$ cat src/rtl/wb_arb_pkg.sv
// Shared definitions for the register-file write-port arbiter: FSM encoding
// and default bus widths.
package wb_arb_pkg;

  typedef enum logic {
    PIPE_PRI  = 1'b0,
    FORCE_AUX = 1'b1
  } arb_state_t;

  localparam int DEF_DATA_W = 8;
  localparam int DEF_ADDR_W = 3;

endpackage

$ cat src/rtl/wb_port_arbiter_if.sv
// Bundle of the pipeline, aux-unit and register-file write-port signals
// handled by wb_port_arbiter.
interface wb_port_arbiter_if #(
  parameter int DATA_W = 8,
  parameter int ADDR_W = 3
);

  logic              pipe_we;
  logic [ADDR_W-1:0] pipe_rd;
  logic [DATA_W-1:0] pipe_data;
  logic              pipe_stall;

  logic              aux_valid;
  logic [ADDR_W-1:0] aux_rd;
  logic [DATA_W-1:0] aux_data;
  logic              aux_ready;

  logic              rf_we;
  logic [ADDR_W-1:0] rf_waddr;
  logic [DATA_W-1:0] rf_wdata;

  // Arbiter side
  modport slave (
    input  pipe_we, pipe_rd, pipe_data, aux_valid, aux_rd, aux_data,
    output pipe_stall, aux_ready, rf_we, rf_waddr, rf_wdata
  );

  // Pipeline / aux / register-file side
  modport master (
    output pipe_we, pipe_rd, pipe_data, aux_valid, aux_rd, aux_data,
    input  pipe_stall, aux_ready, rf_we, rf_waddr, rf_wdata
  );

endinterface

$ cat src/rtl/wb_arb_starve_ctr.sv
// Counts consecutive cycles in which aux is blocked by the pipeline and
// raises force_req on the cycle the limit is reached.
module wb_arb_starve_ctr #(
  parameter int STARVE_LIMIT = 4
) (
  input  logic clk,
  input  logic rst,
  input  logic blocked,
  output logic force_req
);

  localparam int SW = (STARVE_LIMIT < 2) ? 1 : $clog2(STARVE_LIMIT);

  logic [SW-1:0] starve_cnt;
  logic          at_limit;

  assign at_limit  = (starve_cnt == SW'(STARVE_LIMIT - 1));
  assign force_req = blocked && at_limit;

  // Any unblocked cycle (aux idle or granted) restarts the count; the limit hit also clears it.
  always_ff @(posedge clk or posedge rst) begin
    if (rst) begin
      starve_cnt <= '0;
    end else if (!blocked || at_limit) begin
      starve_cnt <= '0;
    end else begin
      starve_cnt <= starve_cnt + SW'(1);
    end
  end

endmodule

$ cat src/rtl/wb_port_arbiter.sv
// Arbitrates the single register-file write port between the EX/WB pipeline
// (priority) and an aux unit, with a forced aux grant after prolonged starvation.
module wb_port_arbiter
  import wb_arb_pkg::*;
#(
  parameter int DATA_W       = DEF_DATA_W,
  parameter int ADDR_W       = DEF_ADDR_W,
  parameter int STARVE_LIMIT = 4,
  parameter int CNT_W        = 8
) (
  input  logic             clk,
  input  logic             rst,
  wb_port_arbiter_if.slave bus,
  output logic [CNT_W-1:0] force_cnt
);

  arb_state_t        state, next_state;
  logic              grant_pipe, grant_aux, stall, blocked, force_req;
  logic              vld_p1;
  logic [ADDR_W-1:0] waddr_p1;
  logic [DATA_W-1:0] wdata_p1;

  function automatic logic [CNT_W-1:0] sat_inc(input logic [CNT_W-1:0] v);
    return (&v) ? v : v + CNT_W'(1);
  endfunction

  assign blocked = (state == PIPE_PRI) && bus.pipe_we && bus.aux_valid;

  wb_arb_starve_ctr #(
    .STARVE_LIMIT(STARVE_LIMIT)
  ) u_starve (
    .clk      (clk),
    .rst      (rst),
    .blocked  (blocked),
    .force_req(force_req)
  );

  always_ff @(posedge clk or posedge rst) begin
    if (rst) begin
      state <= PIPE_PRI;
    end else begin
      state <= next_state;
    end
  end

  always_comb begin
    next_state = PIPE_PRI;
    grant_pipe = 1'b0;
    grant_aux  = 1'b0;
    stall      = 1'b0;
    case (state)
      PIPE_PRI: begin
        grant_pipe = bus.pipe_we;
        grant_aux  = !bus.pipe_we && bus.aux_valid;
        if (force_req) next_state = FORCE_AUX;
      end
      FORCE_AUX: begin
        stall     = 1'b1;
        grant_aux = bus.aux_valid;
      end
      default: ;
    endcase
  end

  // Handshakes are suppressed while reset is held so an in-flight aux result is not consumed.
  assign bus.aux_ready  = grant_aux && !rst;
  assign bus.pipe_stall = stall && !rst;

  // Stage p0 -> p1: granted write registered onto the register-file port
  always_ff @(posedge clk or posedge rst) begin
    if (rst) begin
      vld_p1    <= 1'b0;
      waddr_p1  <= '0;
      wdata_p1  <= '0;
      force_cnt <= '0;
    end else begin
      vld_p1 <= grant_pipe || grant_aux;
      if (grant_pipe) begin
        waddr_p1 <= bus.pipe_rd;
        wdata_p1 <= bus.pipe_data;
      end else if (grant_aux) begin
        waddr_p1 <= bus.aux_rd;
        wdata_p1 <= bus.aux_data;
      end
      if (state == FORCE_AUX && grant_aux) force_cnt <= sat_inc(force_cnt);
    end
  end

  assign bus.rf_we    = vld_p1;
  assign bus.rf_waddr = waddr_p1;
  assign bus.rf_wdata = wdata_p1;

endmodule

$ cat src/flat_wrapper.sv
// flat-port wrapper written by rule: the top's interface ports become plain ports
module wb_port_arbiter_flat import wb_arb_pkg::*;
#(
  parameter int DATA_W       = DEF_DATA_W,
  parameter int ADDR_W       = DEF_ADDR_W,
  parameter int STARVE_LIMIT = 4,
  parameter int CNT_W        = 8
)
  (clk, rst, force_cnt, bus_pipe_we, bus_pipe_rd, bus_pipe_data, bus_aux_valid, bus_aux_rd, bus_aux_data, bus_pipe_stall, bus_aux_ready, bus_rf_we, bus_rf_waddr, bus_rf_wdata);
  wb_port_arbiter_if #(.DATA_W(DATA_W), .ADDR_W(ADDR_W)) bus_i ();
  input  logic clk;
  input  logic rst;
  output logic [CNT_W-1:0] force_cnt;
  input wire logic [$bits(bus_i.pipe_we)-1:0] bus_pipe_we;
  input wire logic [$bits(bus_i.pipe_rd)-1:0] bus_pipe_rd;
  input wire logic [$bits(bus_i.pipe_data)-1:0] bus_pipe_data;
  input wire logic [$bits(bus_i.aux_valid)-1:0] bus_aux_valid;
  input wire logic [$bits(bus_i.aux_rd)-1:0] bus_aux_rd;
  input wire logic [$bits(bus_i.aux_data)-1:0] bus_aux_data;
  output wire logic [$bits(bus_i.pipe_stall)-1:0] bus_pipe_stall;
  output wire logic [$bits(bus_i.aux_ready)-1:0] bus_aux_ready;
  output wire logic [$bits(bus_i.rf_we)-1:0] bus_rf_we;
  output wire logic [$bits(bus_i.rf_waddr)-1:0] bus_rf_waddr;
  output wire logic [$bits(bus_i.rf_wdata)-1:0] bus_rf_wdata;
  assign bus_i.pipe_we = bus_pipe_we;
  assign bus_i.pipe_rd = bus_pipe_rd;
  assign bus_i.pipe_data = bus_pipe_data;
  assign bus_i.aux_valid = bus_aux_valid;
  assign bus_i.aux_rd = bus_aux_rd;
  assign bus_i.aux_data = bus_aux_data;
  assign bus_pipe_stall = bus_i.pipe_stall;
  assign bus_aux_ready = bus_i.aux_ready;
  assign bus_rf_we = bus_i.rf_we;
  assign bus_rf_waddr = bus_i.rf_waddr;
  assign bus_rf_wdata = bus_i.rf_wdata;
  wb_port_arbiter #(.DATA_W(DATA_W), .ADDR_W(ADDR_W), .STARVE_LIMIT(STARVE_LIMIT), .CNT_W(CNT_W)) u_core (.clk(clk), .rst(rst), .bus(bus_i), .force_cnt(force_cnt));
endmodule
$ cat config.mk
export PLATFORM = ihp-sg13g2
export DESIGN_NAME = wb_port_arbiter_flat
export DESIGN_NICKNAME = d
export VERILOG_FILES = /design/src/rtl/wb_arb_pkg.sv /design/src/rtl/wb_port_arbiter_if.sv /design/src/rtl/wb_arb_starve_ctr.sv /design/src/rtl/wb_port_arbiter.sv /design/src/flat_wrapper.sv
export SDC_FILE = /design/constraint.sdc
export NUM_CORES = 1
export LEC_CHECK = 0
export ABC_AREA = 1
export BUFFER_PORTS_ARGS = -buffer_cell sg13g2_buf_4
export CAP_MARGIN = 20
export CORE_AREA = 18 18 81 84
export DETAILED_ROUTE_END_ITERATION = 10
export DIE_AREA = 0 0 99 102
export MAX_ROUTING_LAYER = Metal4
export PLACE_DENSITY = 0.78
export SYNTH_ARGS = -nofsm -noshare
export SYNTH_HDL_FRONTEND = slang
export SYNTH_SLANG_ARGS = --single-unit
$ cat constraint.sdc
create_clock -name clk -period 1.6 [get_ports clk]
set_input_delay 0 -clock clk [delete_from_list [all_inputs] [get_ports clk]]
set_output_delay 0 -clock clk [all_outputs]
set_load 0.02 [all_outputs]
==> results of run 1 <==
## per-stage QoR
step	setup slack (ns)	utilization	instance area (µm²)	cells
4_1_cts	0.429	0.709	2840	189
3_5_place_dp	0.451	0.659	2640	174
2_1_floorplan	0.560	-	1930	122
6_report	0.404	0.713	2860	190
3_3_place_gp	0.556	0.659	2640	174
5_1_grt	0.284	0.713	2860	190
## registers in the layout (all words and copies together), names as in the netlist
signal                      count
u_core.bus.rf_we                1
u_core.force_cnt                8
u_core.bus.rf_wdata             8
u_core.bus.rf_waddr             3
u_core.u_starve.starve_cnt      2
u_core.state                    1
## cell usage in the layout (no fill, tap or decap)
| cell type | synthesis | routed |
|---|---|---|
| buf_4 | 0 | 47 |
| nand2_1 | 25 | 25 |
| inv_1 | 23 | 24 |
| dfrbpq_1 | 23 | 23 |
| o21ai_1 | 12 | 12 |
| a22oi_1 | 10 | 10 |
| dlygate4sd3_1 | 0 | 10 |
| nor2_1 | 9 | 9 |
| buf_1 | 3 | 8 |
| nand3_1 | 6 | 6 |
| buf_2 | 0 | 5 |
| nand2_2 | 2 | 2 |
| xor2_1 | 2 | 2 |
| nor3_2 | 1 | 1 |
| nand4_1 | 1 | 1 |
| nand3b_1 | 1 | 1 |
| a21oi_1 | 1 | 1 |
| nor3_1 | 1 | 1 |
| xnor2_1 | 1 | 1 |
| nor2b_1 | 1 | 1 |
## worst reg2reg max path: stages, from the launching register on
cell      delay, ns
dfrbpq_1       0.25
nand2_2        0.10
nor3_2         0.15
nand4_1        0.32
nand2_2        0.14
nand2_1        0.08
nand2_1        0.04
## worst max path at each step
stage	start	to	depth (start not counted)
after global routing	u_core.force_cnt[2]$_DFFE_PP0P_	u_core.force_cnt[0]$_DFFE_PP0P_	6
after detailed placement	u_core.force_cnt[0]$_DFFE_PP0P_	u_core.force_cnt[2]$_DFFE_PP0P_	6
after global placement	u_core.force_cnt[0]$_DFFE_PP0P_	u_core.force_cnt[0]$_DFFE_PP0P_	6
final	u_core.force_cnt[0]$_DFFE_PP0P_	u_core.force_cnt[2]$_DFFE_PP0P_	6
after floorplan	u_core.force_cnt[0]$_DFFE_PP0P_	u_core.force_cnt[0]$_DFFE_PP0P_	6
after CTS	u_core.force_cnt[0]$_DFFE_PP0P_	u_core.force_cnt[2]$_DFFE_PP0P_	6
## layer usage
| layer | up-vias | global-route usage | part of all wire | routed length (µm) |
|---|---|---|---|---|
| Metal1 | 546 | - | - | - |
| Metal2 | 452 | 0.162 | 0.55 | 2360 |
| Metal3 | 18 | 0.0974 | 0.43 | 1880 |
| Metal4 | 0 | 0 | 0.019 | 82 |
| Metal5 | - | - | 0 | 0 |
## report_power, final
group          total, W  switching, W  internal (W)
Sequential     0.000809     0.0000121      0.000797
Clock          0.000179      0.000115     0.0000645
Combinational  0.000149     0.0000637     0.0000852
## area by class of cell
type                            count  area [µm²]  area share
Sequential cell                    23        1130       0.394
Timing Repair Buffer               65         904       0.316
Multi-Input combinational cell     73         651       0.228
Inverter                           23         125      0.0438
Clock buffer                        5        45.4      0.0159
Clock inverter                      1        5.44     0.00190
## what timing repair did
action / in CTS / in global routing
setup buffers: 0 / 0
hold endpoints to repair: 10 / 1
resized for setup: 0 / 0
hold buffers: 9 / 1
## cell families after synthesis
| kind of cell | count (synthesis) | share of synthesized area |
|---|---|---|
| and+or+nand+nor | 47 | 0.198 |
| buffers and inverters | 26 | 0.0764 |
| AOI/OAI and AO/OA | 23 | 0.118 |
| DFF | 23 | 0.585 |
| xor gates and xnor gates | 3 | 0.0226 |
==> summary.txt, run 1 <==
Die
  • Tapcell count: 0
  • DIE HEIGHT: 102 µm
  • Number of placement rows: 17
  • IO Pins: 48
  • Starting Density: 0.480
  • Horiz. Die Dim: 99 µm
  • Core outline area: 4010 µm²
  • DIE AREA: 10100 µm²

Worst setup path
  • Depth of the most critical reg-to-reg path: 6
  • CP max FO: 6
  • Worst path slowest cell: nand4_1
  • Largest delay share family, worst path: simple AND/OR/NAND/NOR gates
  • CP arrival: 1.27 ns
  • Register-to-register setup slack: 0.40 ns
  • Setup CP Type: flop to flop
  • Startpoint types: flop
  • Crit. End Element: flop
  • Reg-to-Reg Start: u_core.force_cnt[0]$_DFFE_PP0P_
  • Crit-path cells: nand2_2 > nor3_2 > nand4_1 > nand2_2 > nand2_1 > nand2_1
  • CP bufs+invs: 0
  • Critical Path Max Stage Delay: 0.32 ns
  • Reg-to-Reg End: u_core.force_cnt[2]$_DFFE_PP0P_
  • CP required: 1.67 ns

Place
  • IO Port Bufs: 47
  • RePlAce Congestion: 0.685
  • Detailed placement HPWL: 3.48 mm

Route
  • DR vias/cell: 5.35
  • Residual DRC count: 0
  • Post-DRT Antenna Nets: 0
  • WL final: 4.32 mm
  • DRT Pass-1 Iters: 4
  • Avg WL per Cell: 22.7 µm
  • Iteration-0 DRC Markers: 64
  • DR vias: 1016

Final layout
  • # diodes: 0
  • Final net count: 217
  • Share of post-route cells with drive strength above 1: 0.289
  • Layout overhead on the synthesized area: 48.4%
  • Fillers: 189

Clock tree
  • Clock Sink Count: 23
  • Clock Latency Late Sink: 0.19 ns
  • Clock Path Buffers: 2
  • H-tree depth: 2
  • CTS tree: done
  • Clock-pin slew on the worst setup and hold paths: 0.07 ns
  • TritonCTS Buffers: 5
  • Root Driver: buf_2

Min path
  • Hold Crit Class: input port to flop
  • Hold EP: u_core.bus.rf_wdata[6]$_DFFE_PP0P_
  • Hold Path Origin: bus_aux_data[6]
  • WHS Path Cells: 3

Timing
  • Final Hold Fails: 0
  • Max Clock Skew: 0.00426 ns
  • Final setup TNS: 0 ns
  • Crit share post-route: 0.747
  • Min Clock Period, post-route: 1.20 ns
  • Slew margin rel.: 0.875
  • RSZ-0062 raised after global routing: false
  • Final slew viol count: 0
  • Max-fanout violation count: 0
  • Fmax: 0.836 GHz
  • Final Setup Violations: 0
  • Worst Tran Pin Value: 0.313 ns
  • Hold slack final: 0.0128 ns

Synthesis
  • Unique masters post-synth: 17
  • Avg Cell Area, Syn: 15.8 µm²
  • Area contributors post-synth: dfrbpq_1 (59%), nand2_1 (9.4%), inv_1 (6.5%)
  • Largest area contributor in the netlist: dfrbpq_1
  • Top-count cell post-synth: nand2_1
  • Yosys Warn Count: 1
  • Cell Area, Synth: 1930 µm²
  • Primary FF master, synth: dfrbpq_1
  • Seq/Total Area, Yosys: 0.585
  • Synthesized instance count: 122
  • Syn nets: 148
  • Synth cell count leaders: nand2_1 (25), dfrbpq_1 (23), inv_1 (23), o21ai_1 (12), a22oi_1 (10)
  • Post-synth top area share: 0.585
  • Register bit total from synthesis: 23

Power and ir drop
  • VDD IR max: 5.29 mV
  • PwrDens: 398 nW/µm²
  • Total power: 0.00114 W
  • Leak: 95.5 nW

Job
  • Maxcap violations: 0

GRT
  • GR Util All Layers: 0.0874
  • Initial antenna violation count: 0
  • Vias in the first global route: 1072
  • Largest net degree at the start of global routing: 9
  • GRT Residual Overflow: 0
  • First-pass GRT wire length: 6.92 mm

Outcome
  • Status: complete, no violations
No activity file was read; power rests on OpenSTA's default activity.
==> run 2, diff against run 1 <==
CORE_AREA = not set   (was 18 18 81 84)
CORE_UTILIZATION = 43   (was not set)
DIE_AREA = not set   (was 0 0 99 102)
PLACE_DENSITY = 0.72   (was 0.78)
clock period = 0.96 ns   (was 1.6 ns; I/O delays follow)
==> run 2 against run 1 <==
Worst hold slack got worse by 0.0036 ns. Die area rose by 2.8%. Design area rose by 4.7%. Combinational power rose by 70%. Clock power rose by 84%. Largest power group unchanged.
==> summary.txt, run 2 (same netlist as run 1, synthesis figures left out) <==
Final layout
  • Layout overhead on the synthesized area: 55.4%
  • # diodes: 0 (unchanged)
  • Final net count: 229 (+5.5%)
  • Fillers: 199 (+5.3%)
  • Most common cell after layout, fill and taps aside: buf_4
  • Share of post-route cells with drive strength above 1: 0.333 (+0.0439)
  • Most frequent cells in the layout: buf_4 (48), nand2_1 (25), inv_1 (22)

Die
  • DIE AREA: 10400 µm² (+2.8%)
  • DIE HEIGHT: 102 µm (about the same)
  • Core outline area: 4260 µm² (+6.2%)
  • IO Pins: 48 (unchanged)
  • Horiz. Die Dim: 102 µm (+2.9%)
  • Starting Density: 0.452 (-0.0278)
  • Number of placement rows: 17 (unchanged)
  • Tapcell count: 0 (unchanged)

Route
  • Post-DRT Antenna Nets: 0 (unchanged)
  • Avg WL per Cell: 21.9 µm (-3.6%)
  • DR vias/cell: 5.17 (-3.4%)
  • DR vias: 1054 (+3.7%)
  • Iteration-0 DRC Markers: 42 (-34%)
  • DRT Pass-1 Iters: 4 (unchanged)
  • WL final: 4.47 mm (+3.5%)
  • Residual DRC count: 0 (unchanged)

Timing
  • Min Clock Period, post-route: 0.953 ns (-0.243 ns)
  • Fmax: 1.05 GHz (+26%)
  • Final slew viol count: 0 (unchanged)
  • Max-fanout violation count: 0 (unchanged)
  • Final Setup Violations: 0 (unchanged)
  • Final setup TNS: 0 ns (unchanged)
  • Worst Tran Pin Value: 0.195 ns (-0.118 ns)
  • Final Hold Fails: 0 (unchanged)
  • Max Clock Skew: 0.00379 ns (-0.000470 ns)
  • RSZ-0062 raised after global routing: true
  • Crit share post-route: 0.993 (+0.245)
  • Slew margin rel.: 0.922 (+0.0469)

Worst setup path
  • Startpoint types: flop
  • CP arrival: 1.04 ns (-0.23 ns)
  • Worst path slowest cell: dfrbpq_2
  • Depth of the most critical reg-to-reg path: 7 (+1)
  • Largest delay share family, worst path: simple AND/OR/NAND/NOR gates
  • Reg-to-Reg Start: u_core.force_cnt[1]$_DFFE_PP0P_
  • Reg-to-Reg End: u_core.force_cnt[0]$_DFFE_PP0P_
  • Register-to-register setup slack: 0.007 ns (-0.40 ns)
  • CP required: 1.05 ns (-0.62 ns)
  • CP max FO: 6 (unchanged)
  • Crit-path cells: nand2_2 > nor3_2 > nand4_1 > buf_2 > nand2_2 > nand2_1 > nand2_1
  • Setup CP Type: flop to flop
  • CP bufs+invs: 1 (+1)
  • Crit. End Element: flop
  • Critical Path Max Stage Delay: 0.20 ns (-0.12 ns)

Clock tree
  • H-tree depth: 2 (unchanged)
  • Clock Path Buffers: 2 (unchanged)
  • Root Driver: buf_2
  • Clock Latency Late Sink: 0.20 ns (about the same)
  • TritonCTS Buffers: 5 (unchanged)
  • CTS tree: done
  • Clock Sink Count: 23 (unchanged)
  • Clock-pin slew on the worst setup and hold paths: 0.07 ns (about the same)

Min path
  • Hold EP: u_core.bus.rf_wdata[0]$_DFFE_PP0P_
  • Hold Crit Class: input port to flop
  • WHS Path Cells: 3 (unchanged)
  • Hold Path Origin: bus_pipe_data[0]

Place
  • Detailed placement HPWL: 3.42 mm (-1.7%)
  • IO Port Bufs: 47 (unchanged)
  • RePlAce Congestion: 0.661 (-3.5%)

GRT
  • Largest net degree at the start of global routing: 9 (unchanged)
  • First-pass GRT wire length: 6.82 mm (-1.5%)
  • GR Util All Layers: 0.0836 (-0.00382)
  • Vias in the first global route: 1106 (+3.2%)
  • Initial antenna violation count: 0 (unchanged)
  • GRT Residual Overflow: 0 (unchanged)

Outcome
  • Status: complete, no violations

Power and ir drop
  • PwrDens: 645 nW/µm² (+62%)
  • VDD IR max: 7.20 mV (+36%)
  • Leak: 104 nW (+8.5%)
  • Total power: 0.00193 W (+70%)

Job
  • Maxcap violations: 0 (unchanged)
-- run 2: cell count changes in the layout (fill, tap and decap cells not counted), sizes merged --
cell	change
buf	+14
-- run 2: cell type report --
cell class	instances	area, µm²	area share
inverters	23	129	0.0431
flip-flops and latches	23	1130	0.379
repair buffers	77	1010	0.336
clock inverters	1	5.44	0.00182
multi-input cells	73	659	0.220
clock buffers	7	59.9	0.0200
-- run 2: worst reg2reg max path: cells and delay by family, from the launching register on --
kind | cells | stage delay (ns)
and+or+nand+nor | 6 | 0.52
DFF | 1 | 0.20
buffers and inverters | 1 | 0.12
-- run 2: what timing repair did --
item / 4_1_cts / 5_1_grt
endpoints found under the hold margin: 6 / 2
setup endpoints to repair: 6 / 15
hold buffers: 7 / 3
setup buffers: 0 / 7
pin swaps: 1 / 3
gates resized for setup: 1 / 5
-- run 2: metrics by stage --
step                 util  hold WS (ns)  setup WS (ns)  cells  area, µm²
floorplan               -        0.0585        -0.0404    122       1930
global placement    0.632         0.186         0.0623    179       2690
detailed placement  0.632         0.195        0.00481    179       2690
CTS                 0.675       0.00124        0.00816    194       2870
global route        0.703       0.00166        -0.0722    204       2990
finish              0.703       0.00915        0.00707    204       2990
-- run 2: worst max-delay path by stage --
stage	from	end	slack (ns)	depth (start not counted)
3_5_place_dp	u_core.force_cnt[2]$_DFFE_PP0P_	u_core.force_cnt[5]$_DFFE_PP0P_	0.005	7
3_3_place_gp	u_core.force_cnt[2]$_DFFE_PP0P_	u_core.force_cnt[4]$_DFFE_PP0P_	0.06	7
5_1_grt	u_core.force_cnt[0]$_DFFE_PP0P_	u_core.force_cnt[0]$_DFFE_PP0P_	-0.07	7
6_report	u_core.force_cnt[1]$_DFFE_PP0P_	u_core.force_cnt[0]$_DFFE_PP0P_	0.007	7
4_1_cts	u_core.force_cnt[2]$_DFFE_PP0P_	u_core.force_cnt[1]$_DFFE_PP0P_	0.008	7
2_1_floorplan	u_core.force_cnt[0]$_DFFE_PP0P_	u_core.force_cnt[4]$_DFFE_PP0P_	-0.04	6
-- run 2: where the power goes --
part | internal (W) | switching, W
registers | 0.00133 | 0.0000181
logic | 0.000142 | 0.000112
clock network | 0.000130 | 0.000199
total | 0.00160 | 0.000329
-- run 2: layer usage --
metal	GRT usage	vias up	routed length, µm	share of wire
Metal4	0	0	77	0.017
Metal1	-	572	-	-
Metal3	0.0808	22	1630	0.36
Metal2	0.171	460	2770	0.62
Metal5	-	-	0	0
==> run 3, diff against run 2 <==
CORE_UTILIZATION = 44   (was 43)
MAX_ROUTING_LAYER = not set   (was Metal4)
PLACE_DENSITY = 0.73   (was 0.72)
SYNTH_HIERARCHICAL = 1   (was not set)
==> run 3 against run 2 <==
Total power is 2.8% higher. Sequential power about the same. Sequential cell count is the same.
==> summary.txt, run 3 <==
Timing
  • Final slew viol count: 0 (unchanged)
  • Min Clock Period, post-route: 0.938 ns (-0.0150 ns)
  • Final Hold Fails: 0 (unchanged)
  • Hold slack final: 0.0167 ns (+0.00758 ns)
  • Worst Tran Pin Value: 0.217 ns (+0.0223 ns)
  • Max Clock Skew: 0.00219 ns (-0.00160 ns)
  • Slew margin rel.: 0.913 (-0.00889)
  • Fmax: 1.07 GHz (+1.6%)
  • Final worst slack: 0.0221 ns (+0.0150 ns)
  • Final Setup Violations: 0 (unchanged)
  • Crit share post-route: 0.977 (-0.0156)
  • RSZ-0062 raised after global routing: true
  • Max-fanout violation count: 0 (unchanged)

Min path
  • Hold Crit Class: input port to flop
  • WHS Path Cells: 3 (unchanged)

Synthesis
  • Primary FF master, synth: dfrbpq_1
  • Seq/Total Area, Yosys: 0.572 (-0.0130)
  • Largest area contributor in the netlist: dfrbpq_1
  • Area contributors post-synth: dfrbpq_1 (57%), nand2_1 (7.7%), inv_1 (6.6%)
  • Top-count cell post-synth: inv_1
  • Yosys Warn Count: 5 (+4)
  • Unique masters post-synth: 16 (-1)
  • Syn nets: 152 (+2.7%)
  • Avg Cell Area, Syn: 15.6 µm² (-0.98%)
  • Cell Area, Synth: 1970 µm² (+2.3%)
  • Register bit total from synthesis: 23 (unchanged)
  • Synthesized instance count: 126 (+3.3%)
  • Post-synth top area share: 0.572 (-0.0130)
  • Synth cell count leaders: inv_1 (24), dfrbpq_1 (23), nand2_1 (21), o21ai_1 (12), a22oi_1 (10)

Die
  • DIE HEIGHT: 102 µm (about the same)
  • Core outline area: 4260 µm² (unchanged)
  • Tapcell count: 0 (unchanged)
  • DIE AREA: 10400 µm² (about the same)
  • Horiz. Die Dim: 102 µm (about the same)
  • Number of placement rows: 17 (unchanged)
  • Starting Density: 0.462 (+0.0102)
  • IO Pins: 48 (unchanged)

Worst setup path
  • Crit. End Element: flop
  • Startpoint types: flop
  • CP required: 1.06 ns (about the same)
  • Depth of the most critical reg-to-reg path: 6 (-1)
  • CP arrival: 1.03 ns (about the same)
  • Register-to-register setup slack: 0.02 ns (+0.02 ns)
  • CP max FO: 5 (-1)
  • Setup CP Type: flop to flop

Power and ir drop
  • Comb power frac: 0.148 (+0.017)
  • Total power: 0.00198 W (+2.8%)
  • PwrDens: 616 nW/µm² (-4.5%)
  • Register share of total power: 0.679 (-0.019)
  • Clock power share: 0.173 (+0.002)
  • Net Sw Frac: 0.179 (+0.00853)
  • Pint: 0.00163 W (+1.7%)
  • Switch Pwr: 0.000355 W (+7.9%)
  • VDD IR max: 7.79 mV (+8.2%)
  • Leak: 99.5 nW (-4.0%)

Route
  • Iteration-0 DRC Markers: 86 (+100%)
  • DR vias/cell: 5.46 (+5.7%)
  • DRT Pass-1 Iters: 4 (unchanged)
  • Residual DRC count: 0 (unchanged)
  • Post-DRT Antenna Nets: 0 (unchanged)
  • Avg WL per Cell: 23.4 µm (+6.8%)
  • DR vias: 1174 (+11%)
  • WL final: 5.03 mm (+13%)

GRT
  • Vias in the first global route: 1248 (+13%)
  • Initial antenna violation count: 0 (unchanged)
  • GRT Residual Overflow: 0 (unchanged)
  • First-pass GRT wire length: 8.11 mm (+19%)
  • Largest net degree at the start of global routing: 9 (unchanged)
  • GR Util All Layers: 0.0712 (-0.0124)

Clock tree
  • TritonCTS Buffers: 5 (unchanged)
  • CTS tree: done
  • H-tree depth: 2 (unchanged)
  • Root Driver: buf_2
  • Clock Latency Late Sink: 0.20 ns (about the same)
  • Clock-pin slew on the worst setup and hold paths: 0.07 ns (about the same)
  • Clock Sink Count: 23 (unchanged)
  • Clock Path Buffers: 2 (unchanged)

Final layout
  • Layout overhead on the synthesized area: 63.5%
  • Most frequent cells in the layout: buf_4 (48), inv_1 (23), dlygate4sd3_1 (20)
  • # diodes: 0 (unchanged)
  • Most common cell after layout, fill and taps aside: buf_4
  • Fin util: 0.756 (+0.0533)
  • Final net count: 240 (+4.8%)
  • Share of post-route cells with drive strength above 1: 0.372 (+0.0388)

Place
  • Setup WS pre-CTS: 0.00290 ns (-0.00190 ns)
  • RePlAce Congestion: 0.556 (-16%)
  • IO Port Bufs: 47 (unchanged)
  • Detailed placement HPWL: 3.31 mm (-3.2%)

Job
  • Maxcap violations: 0 (unchanged)

Outcome
  • Status: complete, no violations
[run 3: repair_timing]
item / 4_1_cts / 5_1_grt
gates resized for setup: 1 / 13
hold buffers: 19 / 1
endpoints found under the setup margin: 7 / 17
setup buffers: 0 / 6
endpoints found under the hold margin: 11 / 1
pin swaps: 1 / 4
[run 3: layout make-up]
class	count	area, µm²
fill	160	1040
multi-input combinational	76	711
inverter	24	134
clock buffer	7	59.9
sequential	23	1140
clock inverter	1	5.44
timing repair buffer	84	1170
[run 3: cells by family after synthesis]
logic type	Yosys count	share of synthesized area
simple gates	51	0.218
buf+inv	27	0.0774
flops	23	0.572
compound gates	22	0.110
xor+xnor	3	0.0221
[run 3: worst max-delay path, cell delays in order, from the launching register on]
cell,delay [ns]
dfrbpq_2,0.20
nand2_2,0.07
nor3_2,0.08
buf_2,0.13
nand4_1,0.14
nor3_1,0.14
nor2_1,0.06
[run 3: stage by stage]
step                      instance area [µm²]  TNS, ns  cells
after floorplan                          1970   -0.820    126
after global placement                   2740        0    181
after detailed placement                 2740        0    181
after CTS                                3120        0    208
after global routing                     3220  -0.0793    215
final                                    3220        0    215
[run 3: power by group through the flow]
stage / registers (W) / logic [W] / clock network [W]
after floorplan: 0.00139 / 0.0000596 / 0
after global placement: 0.00137 / 0.000228 / 0
after detailed placement: 0.00137 / 0.000231 / 0
after CTS: 0.00135 / 0.000279 / 0.000351
after global routing: 0.00135 / 0.000311 / 0.000393
final: 0.00135 / 0.000293 / 0.000344
[run 3: worst paths after layout]
check                                           startpoint                                      end
setup reg to reg           u_core/force_cnt[0]$_DFFE_PP0P_          u_core/force_cnt[6]$_DFFE_PP0P_
max in group asynchronous                              rst          u_core/force_cnt[0]$_DFFE_PP0P_
setup / recovery           u_core/force_cnt[0]$_DFFE_PP0P_          u_core/force_cnt[6]$_DFFE_PP0P_
hold / removal                            bus_pipe_data[7]       u_core/bus.rf_wdata[7]$_DFFE_PP0P_
hold reg to reg                     u_core/state$_DFF_PP0_                   u_core/state$_DFF_PP0_
min in group asynchronous                              rst  u_core/u_starve/starve_cnt[1]$_DFF_PP0_
[run 3: metal layers]
| layer | global-route usage | routed length (µm) |
|---|---|---|
| Metal3 | 0.114 | 2330 |
| Metal4 | 0 | 97 |
| Metal5 | 0 | 0 |
| Metal2 | 0.179 | 2600 |
